==> config.mk <==
export PLATFORM = ihp-sg13g2
export DESIGN_NAME = erosion_lb_sched
export DESIGN_NICKNAME = d
export VERILOG_FILES = /design/src/rtl/erosion_pkg.sv /design/src/rtl/erosion_lb_cnt.sv /design/src/rtl/erosion_lb_sched.sv
export SDC_FILE = /design/constraint.sdc
export NUM_CORES = 1
export LEC_CHECK = 0
export BUFFER_PORTS_ARGS = -buffer_cell sg13g2_buf_2
export CORE_MARGIN = 20
export CORE_UTILIZATION = 35
export CTS_CLUSTER_DIAMETER = 200
export DETAILED_ROUTE_END_ITERATION = 6
export GPL_ROUTABILITY_DRIVEN = 0
export REMOVE_ABC_BUFFERS = 1
export SYNTH_ARGS = -nofsm -noshare
export SYNTH_HDL_FRONTEND = slang
export SYNTH_SLANG_ARGS = --single-unit
==> constraint.sdc <==
create_clock -name clk -period 2.3 [get_ports clk]
set_input_delay 0.23 -clock clk [delete_from_list [all_inputs] [get_ports clk]]
set_output_delay 0.23 -clock clk [all_outputs]
set_load 0.05 [all_outputs]
==> src/rtl/erosion_pkg.sv <==
// ----------------------------------------------------------------------------
// erosion_pkg
// Shared definitions for the erosion line-buffer scheduler:
//   - state_t : scheduler state encoding (IDLE=0 .. DRAIN=4)
//   - DEF_IMG_WIDTH / DEF_IMG_HEIGHT : default frame geometry
//   - clog2   : ceiling log2 helper for sizing counters
// ----------------------------------------------------------------------------
package erosion_pkg;

   typedef enum logic [2:0] {
      IDLE  = 3'd0,
      ROW0  = 3'd1,
      ROW1  = 3'd2,
      RUN   = 3'd3,
      DRAIN = 3'd4
   } state_t;

   localparam int unsigned DEF_IMG_WIDTH  = 640;
   localparam int unsigned DEF_IMG_HEIGHT = 480;

   function automatic int unsigned clog2(input int unsigned v);
      int unsigned r;
      r = 0;
      for (int unsigned i = 0; i < 32; i++) begin
         if ((64'(1) << i) < 64'(v)) r = i + 1;
      end
      return r;
   endfunction

endpackage

==> src/rtl/erosion_lb_cnt.sv <==
// ----------------------------------------------------------------------------
// erosion_lb_cnt
// Column/row position counter for the line-buffer scheduler.
// Ports:
//   clk, rst          clock, async active-high reset
//   clr               synchronous clear of both counters
//   inc               advance column by one (wraps at IMG_WIDTH-1, bumping row)
//   col_cnt, row_cnt  current column / row
//   last_col          col_cnt == IMG_WIDTH-1
//   last_row          row_cnt == IMG_HEIGHT-1
// ----------------------------------------------------------------------------
module erosion_lb_cnt
   import erosion_pkg::*;
#(
   parameter int unsigned IMG_WIDTH  = DEF_IMG_WIDTH,
   parameter int unsigned IMG_HEIGHT = DEF_IMG_HEIGHT,
   parameter int unsigned COL_W      = 11,
   parameter int unsigned ROW_W      = 10
) (
   input  logic             clk,
   input  logic             rst,
   input  logic             clr,
   input  logic             inc,
   output logic [COL_W-1:0] col_cnt,
   output logic [ROW_W-1:0] row_cnt,
   output logic             last_col,
   output logic             last_row
);

   assign last_col = (col_cnt == COL_W'(IMG_WIDTH - 1));
   assign last_row = (row_cnt == ROW_W'(IMG_HEIGHT - 1));

   always_ff @(posedge clk or posedge rst) begin
      if (rst) begin
         col_cnt <= '0;
         row_cnt <= '0;
      end else if (clr) begin
         col_cnt <= '0;
         row_cnt <= '0;
      end else if (inc) begin
         if (last_col) begin
            col_cnt <= '0;
            // Row wraps too so the drain phase (which keeps counting columns)
            // can never overflow the row register.
            row_cnt <= last_row ? '0 : row_cnt + ROW_W'(1);
         end else begin
            col_cnt <= col_cnt + COL_W'(1);
         end
      end
   end

endmodule

==> src/rtl/erosion_lb_sched.sv <==
// ----------------------------------------------------------------------------
// erosion_lb_sched
// Schedules writes/reads of the two binary line-buffer FIFOs feeding the 3x3
// erosion kernel, producing one aligned column {row-2, row-1, row} per pixel
// from the third line on. Both FIFOs are drained at end of frame.
// Ports:
//   clk, rst                      clock, async active-high reset
//   frame_start                   start pulse (accepted in IDLE only)
//   pix_vld, pix_bin              incoming binary pixel
//   lb0_* / lb1_*                 FIFO0 (previous line) / FIFO1 (line before)
//                                 write, read, data and flag ports
//   win_vld, win_col              column vector out, bit 2 = oldest row
//   win_col_idx, win_row_idx      column and center row of win_col
//   win_hborder                   column is first or last of the line
//   busy                          scheduler not idle
//   err_sync, err_ovf, err_udf    sticky protocol / overflow / underflow errors
// ----------------------------------------------------------------------------
module erosion_lb_sched
   import erosion_pkg::*;
#(
   parameter int unsigned IMG_WIDTH  = DEF_IMG_WIDTH,
   parameter int unsigned IMG_HEIGHT = DEF_IMG_HEIGHT,
   parameter int unsigned COL_W      = 11,
   parameter int unsigned ROW_W      = 10
) (
   input  logic             clk,
   input  logic             rst,
   input  logic             frame_start,
   input  logic             pix_vld,
   input  logic             pix_bin,
   output logic             lb0_w_en,
   output logic             lb0_wdata,
   output logic             lb0_r_en,
   input  logic             lb0_rdata,
   input  logic             lb0_wfull,
   input  logic             lb0_rempty,
   output logic             lb1_w_en,
   output logic             lb1_wdata,
   output logic             lb1_r_en,
   input  logic             lb1_rdata,
   input  logic             lb1_wfull,
   input  logic             lb1_rempty,
   output logic             win_vld,
   output logic [2:0]       win_col,
   output logic [COL_W-1:0] win_col_idx,
   output logic [ROW_W-1:0] win_row_idx,
   output logic             win_hborder,
   output logic             busy,
   output logic             err_sync,
   output logic             err_ovf,
   output logic             err_udf
);

   state_t           state_q, state_d;
   logic             accept;
   logic             cnt_clr;
   logic             cnt_inc;
   logic [COL_W-1:0] col_cnt;
   logic [ROW_W-1:0] row_cnt;
   logic             last_col;
   logic             last_row;

   // Stage 1: pixel accepted last cycle; FIFO read data is valid now.
   logic             s1_vld;
   logic             s1_pix;
   logic [COL_W-1:0] s1_col;
   logic [ROW_W-1:0] s1_row;
   logic             s1_hb;
   logic             lb1_w_en_q;

   assign accept  = pix_vld && ((state_q == ROW0) || (state_q == ROW1) || (state_q == RUN));
   assign cnt_clr = frame_start && (state_q == IDLE);
   // DRAIN reuses the column counter to time its IMG_WIDTH read cycles.
   assign cnt_inc = accept || (state_q == DRAIN);
   assign busy    = (state_q != IDLE);

   erosion_lb_cnt #(
      .IMG_WIDTH  (IMG_WIDTH),
      .IMG_HEIGHT (IMG_HEIGHT),
      .COL_W      (COL_W),
      .ROW_W      (ROW_W)
   ) u_cnt (
      .clk      (clk),
      .rst      (rst),
      .clr      (cnt_clr),
      .inc      (cnt_inc),
      .col_cnt  (col_cnt),
      .row_cnt  (row_cnt),
      .last_col (last_col),
      .last_row (last_row)
   );

   always_ff @(posedge clk or posedge rst) begin
      if (rst) state_q <= IDLE;
      else     state_q <= state_d;
   end

   always_comb begin
      state_d   = state_q;
      lb0_w_en  = 1'b0;
      lb0_wdata = 1'b0;
      lb0_r_en  = 1'b0;
      lb1_r_en  = 1'b0;
      case (state_q)
         IDLE: begin
            if (frame_start) state_d = ROW0;
         end
         ROW0: begin
            if (pix_vld) begin
               lb0_w_en  = 1'b1;
               lb0_wdata = pix_bin;
               if (last_col) state_d = ROW1;
            end
         end
         ROW1: begin
            if (pix_vld) begin
               lb0_w_en  = 1'b1;
               lb0_wdata = pix_bin;
               lb0_r_en  = 1'b1;
               if (last_col) state_d = RUN;
            end
         end
         RUN: begin
            if (pix_vld) begin
               lb0_w_en  = 1'b1;
               lb0_wdata = pix_bin;
               lb0_r_en  = 1'b1;
               lb1_r_en  = 1'b1;
               if (last_col && last_row) state_d = DRAIN;
            end
         end
         DRAIN: begin
            lb0_r_en = 1'b1;
            lb1_r_en = 1'b1;
            if (last_col) state_d = IDLE;
         end
         default: state_d = IDLE;
      endcase
   end

   // The enable is registered; the data is the FIFO0 read word that becomes
   // valid in that same cycle, so it is passed straight through (gated to 0
   // while idle) rather than registered a second time.
   assign lb1_w_en  = lb1_w_en_q;
   assign lb1_wdata = lb1_w_en_q ? lb0_rdata : 1'b0;

   always_ff @(posedge clk or posedge rst) begin
      if (rst) begin
         lb1_w_en_q <= 1'b0;
         s1_vld     <= 1'b0;
         s1_pix     <= 1'b0;
         s1_col     <= '0;
         s1_row     <= '0;
         s1_hb      <= 1'b0;
      end else begin
         lb1_w_en_q <= accept && ((state_q == ROW1) || (state_q == RUN));
         s1_vld     <= accept && (state_q == RUN);
         if (accept && (state_q == RUN)) begin
            s1_pix <= pix_bin;
            s1_col <= col_cnt;
            s1_row <= row_cnt - ROW_W'(1);
            s1_hb  <= (col_cnt == '0) || last_col;
         end
      end
   end

   always_ff @(posedge clk or posedge rst) begin
      if (rst) begin
         win_vld     <= 1'b0;
         win_col     <= '0;
         win_col_idx <= '0;
         win_row_idx <= '0;
         win_hborder <= 1'b0;
      end else begin
         win_vld <= s1_vld;
         if (s1_vld) begin
            win_col     <= {lb1_rdata, lb0_rdata, s1_pix};
            win_col_idx <= s1_col;
            win_row_idx <= s1_row;
            win_hborder <= s1_hb;
         end
      end
   end

   always_ff @(posedge clk or posedge rst) begin
      if (rst) begin
         err_sync <= 1'b0;
         err_ovf  <= 1'b0;
         err_udf  <= 1'b0;
      end else begin
         if ((frame_start && (state_q != IDLE)) ||
             (pix_vld && ((state_q == IDLE) || (state_q == DRAIN))))
            err_sync <= 1'b1;
         if ((lb0_w_en && lb0_wfull) || (lb1_w_en && lb1_wfull))
            err_ovf <= 1'b1;
         if ((lb0_r_en && lb0_rempty) || (lb1_r_en && lb1_rempty))
            err_udf <= 1'b1;
      end
   end

endmodule

Word level (Yosys, flattened, before mapping)

Cells that the tools add are included.

Flip-flop bits (word level): 78
Output and inout bits: 36
Bits in latches: 0
Word-level logic and storage cells: 86
Memory bits (writable): 0
ROM bits: 0
Input bits: 11
Memories: 0

Magnitude comparators: 0
Multipliers: 0
Multiplexer cells: 23
Equality and inequality tests: 14
Reduce and logical (&&, ||, !) cells: 29
Div/mod/pow operators: 0
Add/subtract/negate cells: 3
Shift-type cells: 0
Bitwise gates (word level): 0

Operator list:

| cell                                                   | number |
|---|---|
| 2-to-1 mux 10 bit                                      | 4 |
| 2-to-1 mux 11 bit                                      | 3 |
| 2-to-1 mux 3 bit                                       | 8 |
| case mux 3 bit (5 select lines)                        | 1 |
| != test 2 bit (second input constant)                  | 7 |
| adder 11 x 1 -> 11 bit (second input constant)         | 1 |
| equality test 11 x 10 -> 1 bit (second input constant) | 1 |
| logical AND 1 bit                                      | 11 |
| zero test 11 bit                                       | 1 |
| adder 10 x 1 -> 10 bit (second input constant)         | 1 |
| equality test 10 x 9 -> 1 bit (second input constant)  | 1 |
| subtractor 10 x 1 -> 10 bit (second input constant)    | 1 |
| logical OR 1 bit                                       | 9 |
| AND reduction 8 bit                                    | 1 |
| equality test 3 x 2 -> 1 bit (second input constant)   | 2 |
| 2-to-1 mux 1 bit                                       | 5 |
| case mux 1 bit (2 select lines)                        | 2 |
| nonzero test 2 bit                                     | 2 |
| equality test 3 x 1 -> 1 bit (second input constant)   | 1 |
| equality test 3 bit (second input constant)            | 1 |
| zero test 3 bit                                        | 1 |
| nonzero test 3 bit                                     | 1 |
| OR reduction 3 bit                                     | 1 |
| != test 2 x 1 -> 1 bit (second input constant)         | 1 |
| other kinds (2)                                        | 2 |

Depth between registers and ports, before layout

Gate-level depths: netlist of the first run.

Depth in word-level cells: 7
Depth in mapped cells: 8
Gate-level depth less buffers: 5

By module

From an unflattened synthesis of the first run, not the netlist that was laid out.

Cells, all modules: 322
Area total of the unflattened synthesis: 6709.6 µm²

By module, submodules not included:

| module           | cells each | area each (µm²) | instances |
|---|---|---|---|
| erosion_lb_sched | 185        | 4452.5          | 1 |
| erosion_lb_cnt   | 137        | 2257.1          | 1 |

Worst setup path before layout of the first run

Ideal clock, no wire load.

Path kind: register to output
From: register state_q[1]
To: output port lb0_wdata
Data arrival time: 1001 ps
Buffers on the path: 1
Setup slack: 1069 ps
Stages on the path, launching flop included: 5
Cell sequence: dfrbpq_1 > buf_4 > nor2_1 > nor2_1 > and2_1

Word-level cells in the longest chain between the ends: 3
Elaborated cells between the ends (all ways): 5
Classes of those cells: 3 x eq/ne; 1 x mux; 1 x reduce/logical

Ends and longest elaborated chain:

| element                                                                      | line                    | text |
|---|---|---|
| start: declaration                                                           | erosion_lb_sched.sv:54  | `state_t state_q, state_d;` |
| start signal: assignment                                                     | erosion_lb_sched.sv:95  | `else state_q <= state_d;` |
| equality test 3 x 1 -> 1 bit or equality test 3 x 2 -> 1 bit (tied branches) | erosion_lb_sched.sv:104 | `case (state_q)` |
| OR reduction 3 bit (no line) *                                               | -                       |  |
| 2-to-1 mux 1 bit *                                                           | -                       |  |
| end: declaration                                                             | erosion_lb_sched.sv:32  | `output logic lb0_wdata,` |

Mark *: on every way between the ends. The rest lies on a longest branch, timed or not.

Worst setup path in the final report of the first run

From: register state_q[2]
To: register s1_row[0]

Word-level cells in the longest chain between the ends: 5
Elaborated cells between the ends (all ways): 7
Classes of those cells: 3 x eq/ne; 4 x reduce/logical

Ends and longest elaborated chain:

| element                                                                      | line                    | text |
|---|---|---|
| equality test 3 x 1 -> 1 bit or equality test 3 x 2 -> 1 bit (tied branches) | erosion_lb_sched.sv:71  | `assign accept = pix_vld && ((state_q == ROW0) \|\| (state_q == ROW1) \|\| (state_q == RUN));` |
| logical OR 1 bit (2 in a row)                                                | erosion_lb_sched.sv:71  |  |
| logical AND 1 bit                                                            | erosion_lb_sched.sv:71  |  |
| logical AND 1 bit *                                                          | erosion_lb_sched.sv:158 | `if (accept && (state_q == RUN)) begin` |
| end signal: assignment                                                       | erosion_lb_sched.sv:161 | `s1_row <= row_cnt - ROW_W'(1);` |
| end: declaration                                                             | erosion_lb_sched.sv:67  | `logic [ROW_W-1:0] s1_row;` |

Marked as above.
A chain may end at the register's enable or synchronous reset.

==> results.py, run 1 <==
metrics = {
    "route": {
        "wl_um": 10500,
        "avgViaCountPerCell": 6.12,
        "drt_iter0_markers": 87,
        "wl_per_cell_um": 26.7,
        "wl_metal2_um": 5400,
        "wl_metal4_um": 131,
        "vias": 2406,
        "remaining_drc_errors": 0,
        "dr_wl_metal3_um": 4960,
        "firstDrtPassIters": 4,
        "antenna_left": 0,
    },
    "power_and_ir_drop": {
        "switching_share_pct": 16.1,
        "power_frac_seq_pct": 65.6,
        "p_int_mw": 2.50,
        "pwr-share-comb_pct": 5.2,
        "ir_drop_v": 0.00233,
        "power.density_mw_per_mm2": 406,
        "switching_power_uw": 478,
        "pwr-share-clk_pct": 29.2,
        "totalPowerFinal_mw": 2.97,
        "power.leakage_nw": 693,
    },
    "floorplanning": {
        "die_height_um": 175,
        "rows": 35,
        "io_pins": 47,
        "tap_cells": 0,
        "dieArea_mm2": 0.0308,
        "dieWidth_um": 175,
        "fp.coreArea_mm2": 0.0178,
        "initial_utilization_pct": 35.9,
    },
    "timing": {
        "slew_violations": 0,
        "min_period_over_period_pct": 64.3,
        "fanout_violations": 1,
        "rsz0062_at_grt": "false",
        "fin_crit_ns": 1.48,
        "final_hold_viol_count": 0,
        "slew_headroom_pct": 84.5,
        "fmax_mhz": 676,
        "setup_viol": 0,
        "fin_skew_ns": 0.00472,
        "tns_ns": 0,
        "worst_pin_slew_ns": 0.388,
        "setup_ws_ns": 0.822,
    },
    "logic_synthesis": {
        "synth-seq-area-share_pct": 59.6,
        "synth_area_mm2": 0.00641,
        "synth_cells": 310,
        "syn_area_per_cell_um2": 20.7,
        "synth-seq-cells": 78,
        "ys.flop_type": "dfrbpq_1",
        "synth_cell_types": 31,
        "yosys.area.top_type": "dfrbpq_1",
        "synth_common_cells": "dfrbpq_1, mux2_1, nor2_1",
        "synth_top_area_share_pct": 59.6,
        "yosysMostFrequentCell": "dfrbpq_1",
        "netlist_top_cells_area": "dfrbpq_1, mux2_1, nor2_1",
        "ys_warn_count": 1,
    },
    "global_route": {
        "antenna_found_initial": 0,
        "grt_pass1_wl_um": 17000,
        "grt_max_degree": 17,
        "groute.usage.overall_pct": 4.90,
        "first_global_vias": 2627,
        "overflow": 0,
    },
    "cts": {
        "cts_resized": 0,
        "cts-buffers-inserted": 17,
        "cts_root_buf": "buf_4",
        "cts.clk_slew.worst_paths_ns": 0.03,
        "postCtsSetupRepairBufs": 0,
        "cts.sinks": 78,
        "clk_path_buf_depth": 2,
        "insertion_delay_ns": 0.33,
        "cts_tree": "built",
        "ctsHoldBuffers": 0,
        "htreeDepth": 4,
    },
    "worst_setup_path": {
        "worstSetupEndpointType": "flip-flop",
        "cp_top_family": "simple AND/OR/NAND/NOR gates",
        "cpMostUsedCell": "buf_1",
        "critical_path.slowest_cell": "nor2_1",
        "critical_path_class": "reg -> reg",
        "cp_num_buf_inv": 3,
        "start_kind": "flip-flop",
        "path_cells": "nor2b_1 -> nand2_1 -> nor2_1 -> buf_2 -> buf_1 -> buf_1 -> a21oi_1",
        "worstPathMaxFanout": 8,
        "slowest_delay_ns": 0.34,
        "cp.required_ns": 2.51,
        "cp_data_arrival_time_ns": 1.69,
    },
    "final_layout": {
        "final_area_mm2": 0.00732,
        "antenna_cells": 0,
        "areaGrowthSynthToFinish_pct": 14.1,
        "final_cells": 393,
        "drive_gt1_share_pct": 17.0,
        "nets": 404,
        "fillerInstances": 1092,
    },
    "status": {
        "status": "complete, but fails checks",
        "violations": "max-fanout violations",
    },
    "flow_run": {
        "drv_cap": 0,
    },
    "worst_hold_path": {
        "min_path_type": "in -> reg",
    },
    "placed_design": {
        "place_area_mm2": 0.00692,
        "hpwl_um": 7890,
        "port-buffer-count": 46,
        "placed_cells": 374,
        "dp_slack_ns": 0.667,
    },
}
==> area by class of cell <==
type	instances	area (um^2)	share of cell area, %
Clock buffer	17	392	5.35
Clock inverter	2	10.9	0.149
Inverter	11	59.9	0.818
Multi-Input combinational cell	205	2370	32.4
Sequential cell	78	3820	52.2
Timing Repair Buffer	80	666	9.10
==> cells by family (layout without fill, tap and decap cells) <==
logic type / count (synthesis) / in the layout / share of synthesized area [%]
buffers and inverters: 27 / 110 / 3.45
muxes: 40 / 40 / 11.3
DFF: 78 / 78 / 59.6
xor gates and xnor gates: 23 / 23 / 5.21
and+or+nand+nor: 111 / 111 / 15.6
AOI/OAI and AO/OA: 31 / 31 / 4.84
==> sequential cells by signal, indices dropped and copies added, names as in the netlist <==
register	count
win_row_idx	10
win_col	3
err_udf	1
win_vld	1
s1_row	10
win_col_idx	11
err_ovf	1
u_cnt.row_cnt	10
s1_vld	1
state_q	3
win_hborder	1
s1_col	11
u_cnt.col_cnt	11
lb1_w_en	1
s1_pix	1
s1_hb	1
err_sync	1
==> path summary, 6_finish.rpt <==
path	from	end	slack [ns]	cells past startpoint
worst min-delay path	lb1_rdata	win_col[2]$_DFFE_PP0P_	0.09	2
worst min register to register	err_udf$_DFFE_PP0P_	err_udf$_DFFE_PP0P_	0.29	1
worst max-delay path	state_q[2]$_DFFE_PP0P_	s1_row[0]$_DFFE_PP0P_	0.82	7
min in group asynchronous	rst	win_col[1]$_DFFE_PP0P_	0.24	2
worst max register to register	state_q[2]$_DFFE_PP0P_	s1_row[0]$_DFFE_PP0P_	0.82	7
max in group asynchronous	rst	win_col_idx[2]$_DFFE_PP0P_	1.57	4
==> routing by layer <==
layer | GRT usage (%) | share of wire (%)
Metal5 | 0 | 0
Metal4 | 0 | 1.2
Metal3 | 8.15 | 47
Metal2 | 11.9 | 51
==> through the flow <==
stage | utilization, % | hold slack, ns
floorplan | - | 0.281
global placement | 38.8 | 0.272
detailed placement | 38.8 | 0.285
CTS | 41.0 | 0.0763
global route | 41.0 | 0.0671
finish | 41.0 | 0.0894
==> power by group through the flow <==
stage	sequential, mW	combinational (mW)	clock, mW
after detailed placement	1.97	0.156	0
after floorplan	1.96	0.116	0
after CTS	1.95	0.157	0.896
after global placement	1.97	0.152	0
after global routing	1.96	0.172	0.947
final	1.95	0.156	0.869
==> worst reg2reg max path, stage by stage, from the launching register on <==
cell,delay (ns)
dfrbpq_1,0.21
nor2b_1,0.10
nand2_1,0.12
nor2_1,0.34
buf_2,0.22
buf_1,0.17
buf_1,0.13
a21oi_1,0.06
==> placed cells by master (no fill, tap or decap) <==
master     n
a21o_1     1
a21oi_1   15
a21oi_2    1
a221oi_1   3
a22oi_1    2
and2_1     6
and3_1     1
and4_1     2
buf_1     33
buf_2     47
buf_4      1
buf_8     16
dfrbpq_1  78
inv_1     13
mux2_1    40
nand2_1   13
nand2b_1   6
nand3_1   10
nand3b_1   2
nand4_1    7
nor2_1    34
nor2b_1    9
nor3_1     8
nor4_1     4
nor4_2     2
o21ai_1    9
or2_1      4
or3_1      2
or4_1      1
xnor2_1    9
xor2_1    14
Note: power is estimated with default switching activity, not from simulation.
==> inputs of run 2 (changes only) <==
Clock period 2.3 ns to 1.2 ns, I/O delays scaled along.
==> run 2 against run 1 <==
The run still ends with max-fanout violations unresolved. Combinational power increased to 3.0 times the previous value. Sequential power rose by 89%. Cell count rose by 11%. Power up 95%. Core utilization rose by 3.2 points. Critical path depth stayed put. Worst hold slack got worse by 0.054 ns. Critical path type unchanged. Largest power group unchanged. Highest routed layer unchanged.
==> results.py, run 2 (synthesis results as in run 1) <==
metrics = {
    "placed_design": {
        "dp_slack_ns": 0.000711,
        "hpwl_um": 8100,
        "port-buffer-count": 46,
    },
    "route": {
        "avgViaCountPerCell": 5.75,
        "remaining_drc_errors": 0,
        "wl_metal4_um": 83,
        "drt_iter0_markers": 105,
        "firstDrtPassIters": 4,
        "wl_metal2_um": 5740,
        "vias": 2512,
        "antenna_left": 0,
        "dr_wl_metal3_um": 4900,
        "wl_um": 10700,
        "wl_per_cell_um": 24.5,
    },
    "timing": {
        "final_hold_viol_count": 0,
        "slew_violations": 0,
        "fanout_violations": 1,
        "rsz0062_at_grt": "true",
        "fmax_mhz": 843,
        "setup_ws_ns": 0.0131,
        "slew_headroom_pct": 89.2,
        "min_period_over_period_pct": 98.9,
        "tns_ns": 0,
        "setup_viol": 0,
        "fin_skew_ns": 0.00415,
        "fin_crit_ns": 1.19,
        "worst_pin_slew_ns": 0.272,
    },
    "worst_setup_path": {
        "start_kind": "flip-flop",
        "r2r_setup_slack_ns": 0.01,
        "worstSetupEndpointType": "flip-flop",
        "worstPathMaxFanout": 5,
        "reg2reg_to": "state_q[1]$_DFFE_PP0P_",
        "worst_r2r_startpoint": "u_cnt.col_cnt[10]$_DFFE_PP0P_",
        "path_cells": "or3_1 -> nor4_2 -> buf_2 -> buf_1 -> a21oi_1 -> nor2_1 -> a22oi_1",
        "critical_path_class": "reg -> reg",
        "cp_top_family": "simple AND/OR/NAND/NOR gates",
        "cp_data_arrival_time_ns": 1.40,
        "critical_path.slowest_cell": "nor4_2",
        "cp.required_ns": 1.41,
        "cp_num_buf_inv": 2,
        "reg2reg_depth": 7,
        "slowest_delay_ns": 0.20,
    },
    "power_and_ir_drop": {
        "p_int_mw": 4.86,
        "switching_power_uw": 940,
        "ir_drop_v": 0.00754,
        "power_frac_seq_pct": 63.4,
        "power.leakage_nw": 673,
        "pwr-share-comb_pct": 8.1,
        "switching_share_pct": 16.2,
        "pwr-share-clk_pct": 28.6,
        "power.density_mw_per_mm2": 734,
    },
    "global_route": {
        "grt_max_degree": 17,
        "grt_pass1_wl_um": 17300,
        "antenna_found_initial": 0,
        "groute.usage.overall_pct": 4.91,
        "first_global_vias": 2751,
        "overflow": 0,
    },
    "cts": {
        "cts_tree": "built",
        "clk_path_buf_depth": 2,
        "insertion_delay_ns": 0.33,
        "cts.clk_slew.worst_paths_ns": 0.03,
        "cts.sinks": 78,
        "cts-buffers-inserted": 17,
        "cts_root_buf": "buf_4",
        "htreeDepth": 4,
    },
    "final_layout": {
        "areaGrowthSynthToFinish_pct": 23.2,
        "final_cell_mix": "dfrbpq_1, buf_2, buf_1",
        "nets": 448,
        "drive_gt1_share_pct": 24.0,
        "layout_commonest_cell": "dfrbpq_1",
        "reg_top3": "s1_col (11), u_cnt.col_cnt (11), win_col_idx (11)",
        "antenna_cells": 0,
    },
    "worst_hold_path": {
        "hold-path-endpoint": "err_sync$_DFFE_PP0P_",
        "min_from": "pix_vld",
        "hold-path-cell-count": 3,
        "min_path_type": "in -> reg",
    },
    "status": {
        "status": "complete, but fails checks",
        "violations": "max-fanout violations",
    },
    "floorplanning": {
        "initial_utilization_pct": 35.9,
        "io_pins": 47,
        "dieArea_mm2": 0.0308,
        "fp.coreArea_mm2": 0.0178,
        "tap_cells": 0,
        "dieWidth_um": 175,
        "rows": 35,
        "die_height_um": 175,
    },
    "flow_run": {
        "drv_cap": 0,
    },
}
[run 2: cell count changes in the layout (fill, tap and decap cells not counted), sizes merged]
cell         previous run  this run
buf                    97       135
dlygate4sd3             0         6
[run 2: tightest hold or removal path, delay by kind of cell]
kind	cells	cell delay, ns
buffers and inverters	2	0.10
AO/OA/AOI/OAI	1	0.08
[run 2: final cells by class]
class	instances	area, um^2
Clock buffer	17	392
Clock inverter	2	10.9
Fill cell	1046	9940
Inverter	11	61.7
Multi-Input combinational cell	205	2400
Sequential cell	78	3830
Timing Repair Buffer	124	1210
[run 2: power groups by stage]
| stage | Sequential, mW | Clock (mW) | Combinational, mW |
|---|---|---|---|
| detailed placement | 3.71 | 0 | 0.434 |
| global route | 3.68 | 1.79 | 0.520 |
| global placement | 3.71 | 0 | 0.426 |
| finish | 3.68 | 1.66 | 0.467 |
| floorplan | 3.76 | 0 | 0.223 |
| CTS | 3.67 | 1.70 | 0.453 |
[run 2: per-stage QoR]
stage / instance area [um^2] / hold WS [ns] / power (mW) / cells / util (%)
after global routing: 7900 / 0.0306 / 5.99 / 437 / 44.3
after CTS: 7760 / 0.0219 / 5.83 / 426 / 43.5
final: 7900 / 0.0350 / 5.80 / 437 / 44.3
after floorplan: 6250 / 0.201 / 3.98 / 294 / -
after detailed placement: 7220 / 0.277 / 4.14 / 402 / 40.5
after global placement: 7220 / 0.271 / 4.13 / 402 / 40.5
[run 2: worst max-delay path by stage]
stage | start | to | cells after the start
detailed placement | u_cnt.col_cnt[10]$_DFFE_PP0P_ | state_q[1]$_DFFE_PP0P_ | 7
finish | u_cnt.col_cnt[10]$_DFFE_PP0P_ | state_q[1]$_DFFE_PP0P_ | 7
global placement | u_cnt.col_cnt[10]$_DFFE_PP0P_ | state_q[1]$_DFFE_PP0P_ | 7
floorplan | state_q[2]$_DFFE_PP0P_ | s1_col[0]$_DFFE_PP0P_ | 4
CTS | state_q[1]$_DFFE_PP0P_ | lb0_r_en | 5
global route | u_cnt.col_cnt[10]$_DFFE_PP0P_ | u_cnt.row_cnt[9]$_DFFE_PP0P_ | 6
[run 2: layer usage]
| layer | up-vias | global-route usage, % | part of all wire [%] |
|---|---|---|---|
| Metal1 | 1386 | - | - |
| Metal2 | 1107 | 11.7 | 54 |
| Metal3 | 19 | 8.27 | 46 |
| Metal4 | 0 | 0 | 0.77 |
| Metal5 | - | 0 | 0 |
[run 2: repair_timing]
| item | CTS | global route |
|---|---|---|
| pin swaps | 0 | 13 |
| hold endpoints to repair | 5 | 0 |
| setup buffers | 0 | 11 |
| cloned | 0 | 0 |
| resized for setup | 13 | 16 |
| hold buffers | 6 | 0 |
| endpoints found under the setup margin | 9 | 18 |
==> inputs of run 3 (changes only) <==
Settings changed: PLACE_DENSITY_LB_ADDON set to 0.2.
==> run 3 against run 2 <==
The flow still finishes with violations (max-fanout violations). Via count up 0.16%. Clock skew up 0.00092 ns. Worst setup slack better by 0.024 ns. Non-clock buffer count up 3. Maximum frequency up 2.1%. Combinational power up 4%. Global-route usage up 0.064 points. Core utilization up 0.84 points. Clock power about the same. Cell area up 1.9%. First-iteration DRC count down 22%. Cell count up 0.69%.
==> results.py, run 3 (synthesis results as in run 1) <==
metrics = {
    "status": {
        "status": "complete, but fails checks",
        "violations": "max-fanout violations",
    },
    "timing": {
        "rsz0062_at_grt": "true",
        "fmax_mhz": 860,
        "fin_skew_ns": 0.00507,
        "fin_crit_ns": 1.16,
        "slew_violations": 0,
        "worst_pin_slew_ns": 0.291,
        "slew_headroom_pct": 88.4,
        "setup_viol": 0,
        "setup_ws_ns": 0.0374,
        "final_hold_viol_count": 0,
        "min_period_over_period_pct": 96.9,
        "fanout_violations": 1,
    },
    "worst_setup_path": {
        "cp.required_ns": 1.39,
        "start_kind": "flip-flop",
        "worstSetupEndpointType": "flip-flop",
        "cp_data_arrival_time_ns": 1.35,
        "worstPathMaxFanout": 4,
        "critical_path_class": "reg -> reg",
    },
    "final_layout": {
        "layout_commonest_cell": "dfrbpq_1",
        "nets": 451,
        "areaGrowthSynthToFinish_pct": 25.5,
        "multiInputGateArea_mm2": 0.00242,
        "reg_top3": "s1_col (11), u_cnt.col_cnt (11), win_col_idx (11)",
        "final_area_mm2": 0.00805,
        "drive_gt1_share_pct": 25.0,
        "register_area_mm2": 0.00383,
        "fin_util_pct": 45.1,
        "final_cell_mix": "dfrbpq_1, buf_2, buf_1",
        "antenna_cells": 0,
        "fillerInstances": 1055,
    },
    "route": {
        "wl_um": 10800,
        "wl_per_cell_um": 24.6,
        "vias": 2516,
        "drt_iter0_markers": 82,
        "avgViaCountPerCell": 5.72,
        "antenna_left": 0,
        "remaining_drc_errors": 0,
        "firstDrtPassIters": 4,
    },
    "floorplanning": {
        "die_height_um": 175,
        "fp.coreArea_mm2": 0.0178,
        "tap_cells": 0,
        "dieArea_mm2": 0.0308,
        "rows": 35,
        "dieWidth_um": 175,
        "initial_utilization_pct": 35.9,
        "io_pins": 47,
    },
    "power_and_ir_drop": {
        "power_frac_seq_pct": 63.2,
        "ir_drop_v": 0.0122,
        "switching_power_uw": 948,
        "pwr-share-clk_pct": 28.5,
        "p_int_mw": 4.88,
        "switching_share_pct": 16.3,
        "power.leakage_nw": 662,
        "pwr-share-comb_pct": 8.3,
        "totalPowerFinal_mw": 5.82,
        "power.density_mw_per_mm2": 723,
    },
    "worst_hold_path": {
        "min_path_type": "in -> reg",
    },
    "cts": {
        "cts_tree": "built",
        "insertion_delay_ns": 0.33,
        "cts-buffers-inserted": 17,
        "cts.clk_slew.worst_paths_ns": 0.03,
        "cts_root_buf": "buf_4",
        "clk_path_buf_depth": 2,
        "htreeDepth": 4,
        "cts.sinks": 78,
    },
    "placed_design": {
        "place_area_mm2": 0.00734,
        "hpwl_um": 8100,
        "port-buffer-count": 46,
        "dp_slack_ns": -0.0240,
    },
    "global_route": {
        "antenna_found_initial": 0,
        "first_global_vias": 2798,
        "grt_pass1_wl_um": 17400,
        "groute.usage.overall_pct": 4.97,
        "overflow": 0,
        "grt_max_degree": 17,
    },
    "flow_run": {
        "drv_cap": 0,
    },
}
## run 3: through the flow
step,hold WS (ns),std cells,TNS [ns]
6_report,0.0526,440,0
5_1_grt,0.0199,440,-0.108
4_1_cts,0.0288,430,0
3_5_place_dp,0.288,404,-0.0240
3_3_place_gp,0.271,404,0
2_1_floorplan,0.201,294,-49.47
## run 3: repair_timing
action | 4_1_cts | 5_1_grt
setup buffers | 2 | 11
endpoints found under the hold margin | 5 | 0
endpoints found under the setup margin | 6 | 16
resized for setup | 12 | 20
pin swaps | 2 | 12
hold buffers | 6 | 0
## run 3: metal layers
metal   track usage [%]  vias to the layer above  wire length (um)
Metal5                0                        -                 0
Metal4                0                        0               156
Metal3             8.27                       20              4950
Metal2             12.0                     1099              5710
Metal1                -                     1397                 -
## run 3: critical path, cell delays in order, from the launching register on
cell and delay (ns):
dfrbpq_1 0.17, or3_1 0.16, nor4_2 0.21, buf_2 0.15
and4_1 0.18, a21oi_2 0.07, a221oi_1 0.09
## run 3: path summary, 6_finish.rpt
| check | start | end | cells after the start | slack (ns) |
|---|---|---|---|---|
| worst max register to register | u_cnt.col_cnt[8]$_DFFE_PP0P_ | u_cnt.row_cnt[8]$_DFFE_PP0P_ | 6 | 0.04 |
| worst max-delay path | u_cnt.col_cnt[8]$_DFFE_PP0P_ | u_cnt.row_cnt[8]$_DFFE_PP0P_ | 6 | 0.04 |
| worst min-delay path | pix_vld | err_sync$_DFFE_PP0P_ | 3 | 0.05 |
| worst min register to register | err_udf$_DFFE_PP0P_ | err_udf$_DFFE_PP0P_ | 1 | 0.29 |
| min in group asynchronous | rst | win_row_idx[4]$_DFFE_PP0P_ | 2 | 0.25 |
| max in group asynchronous | rst | win_col_idx[7]$_DFFE_PP0P_ | 4 | 0.64 |
## run 3: power by group through the flow
| stage | registers [mW] | clock network (mW) | logic [mW] |
|---|---|---|---|
| floorplan | 3.76 | 0 | 0.223 |
| global placement | 3.71 | 0 | 0.454 |
| detailed placement | 3.72 | 0 | 0.452 |
| CTS | 3.68 | 1.71 | 0.472 |
| global route | 3.68 | 1.79 | 0.534 |
| finish | 3.68 | 1.66 | 0.486 |
## run 3: final cells by class
class / count / area share (%)
inverter: 11 / 0.766
sequential: 78 / 47.5
timing repair buffer: 127 / 16.7
clock buffer: 17 / 4.87
multi-input combinational: 205 / 30.0
clock inverter: 2 / 0.135
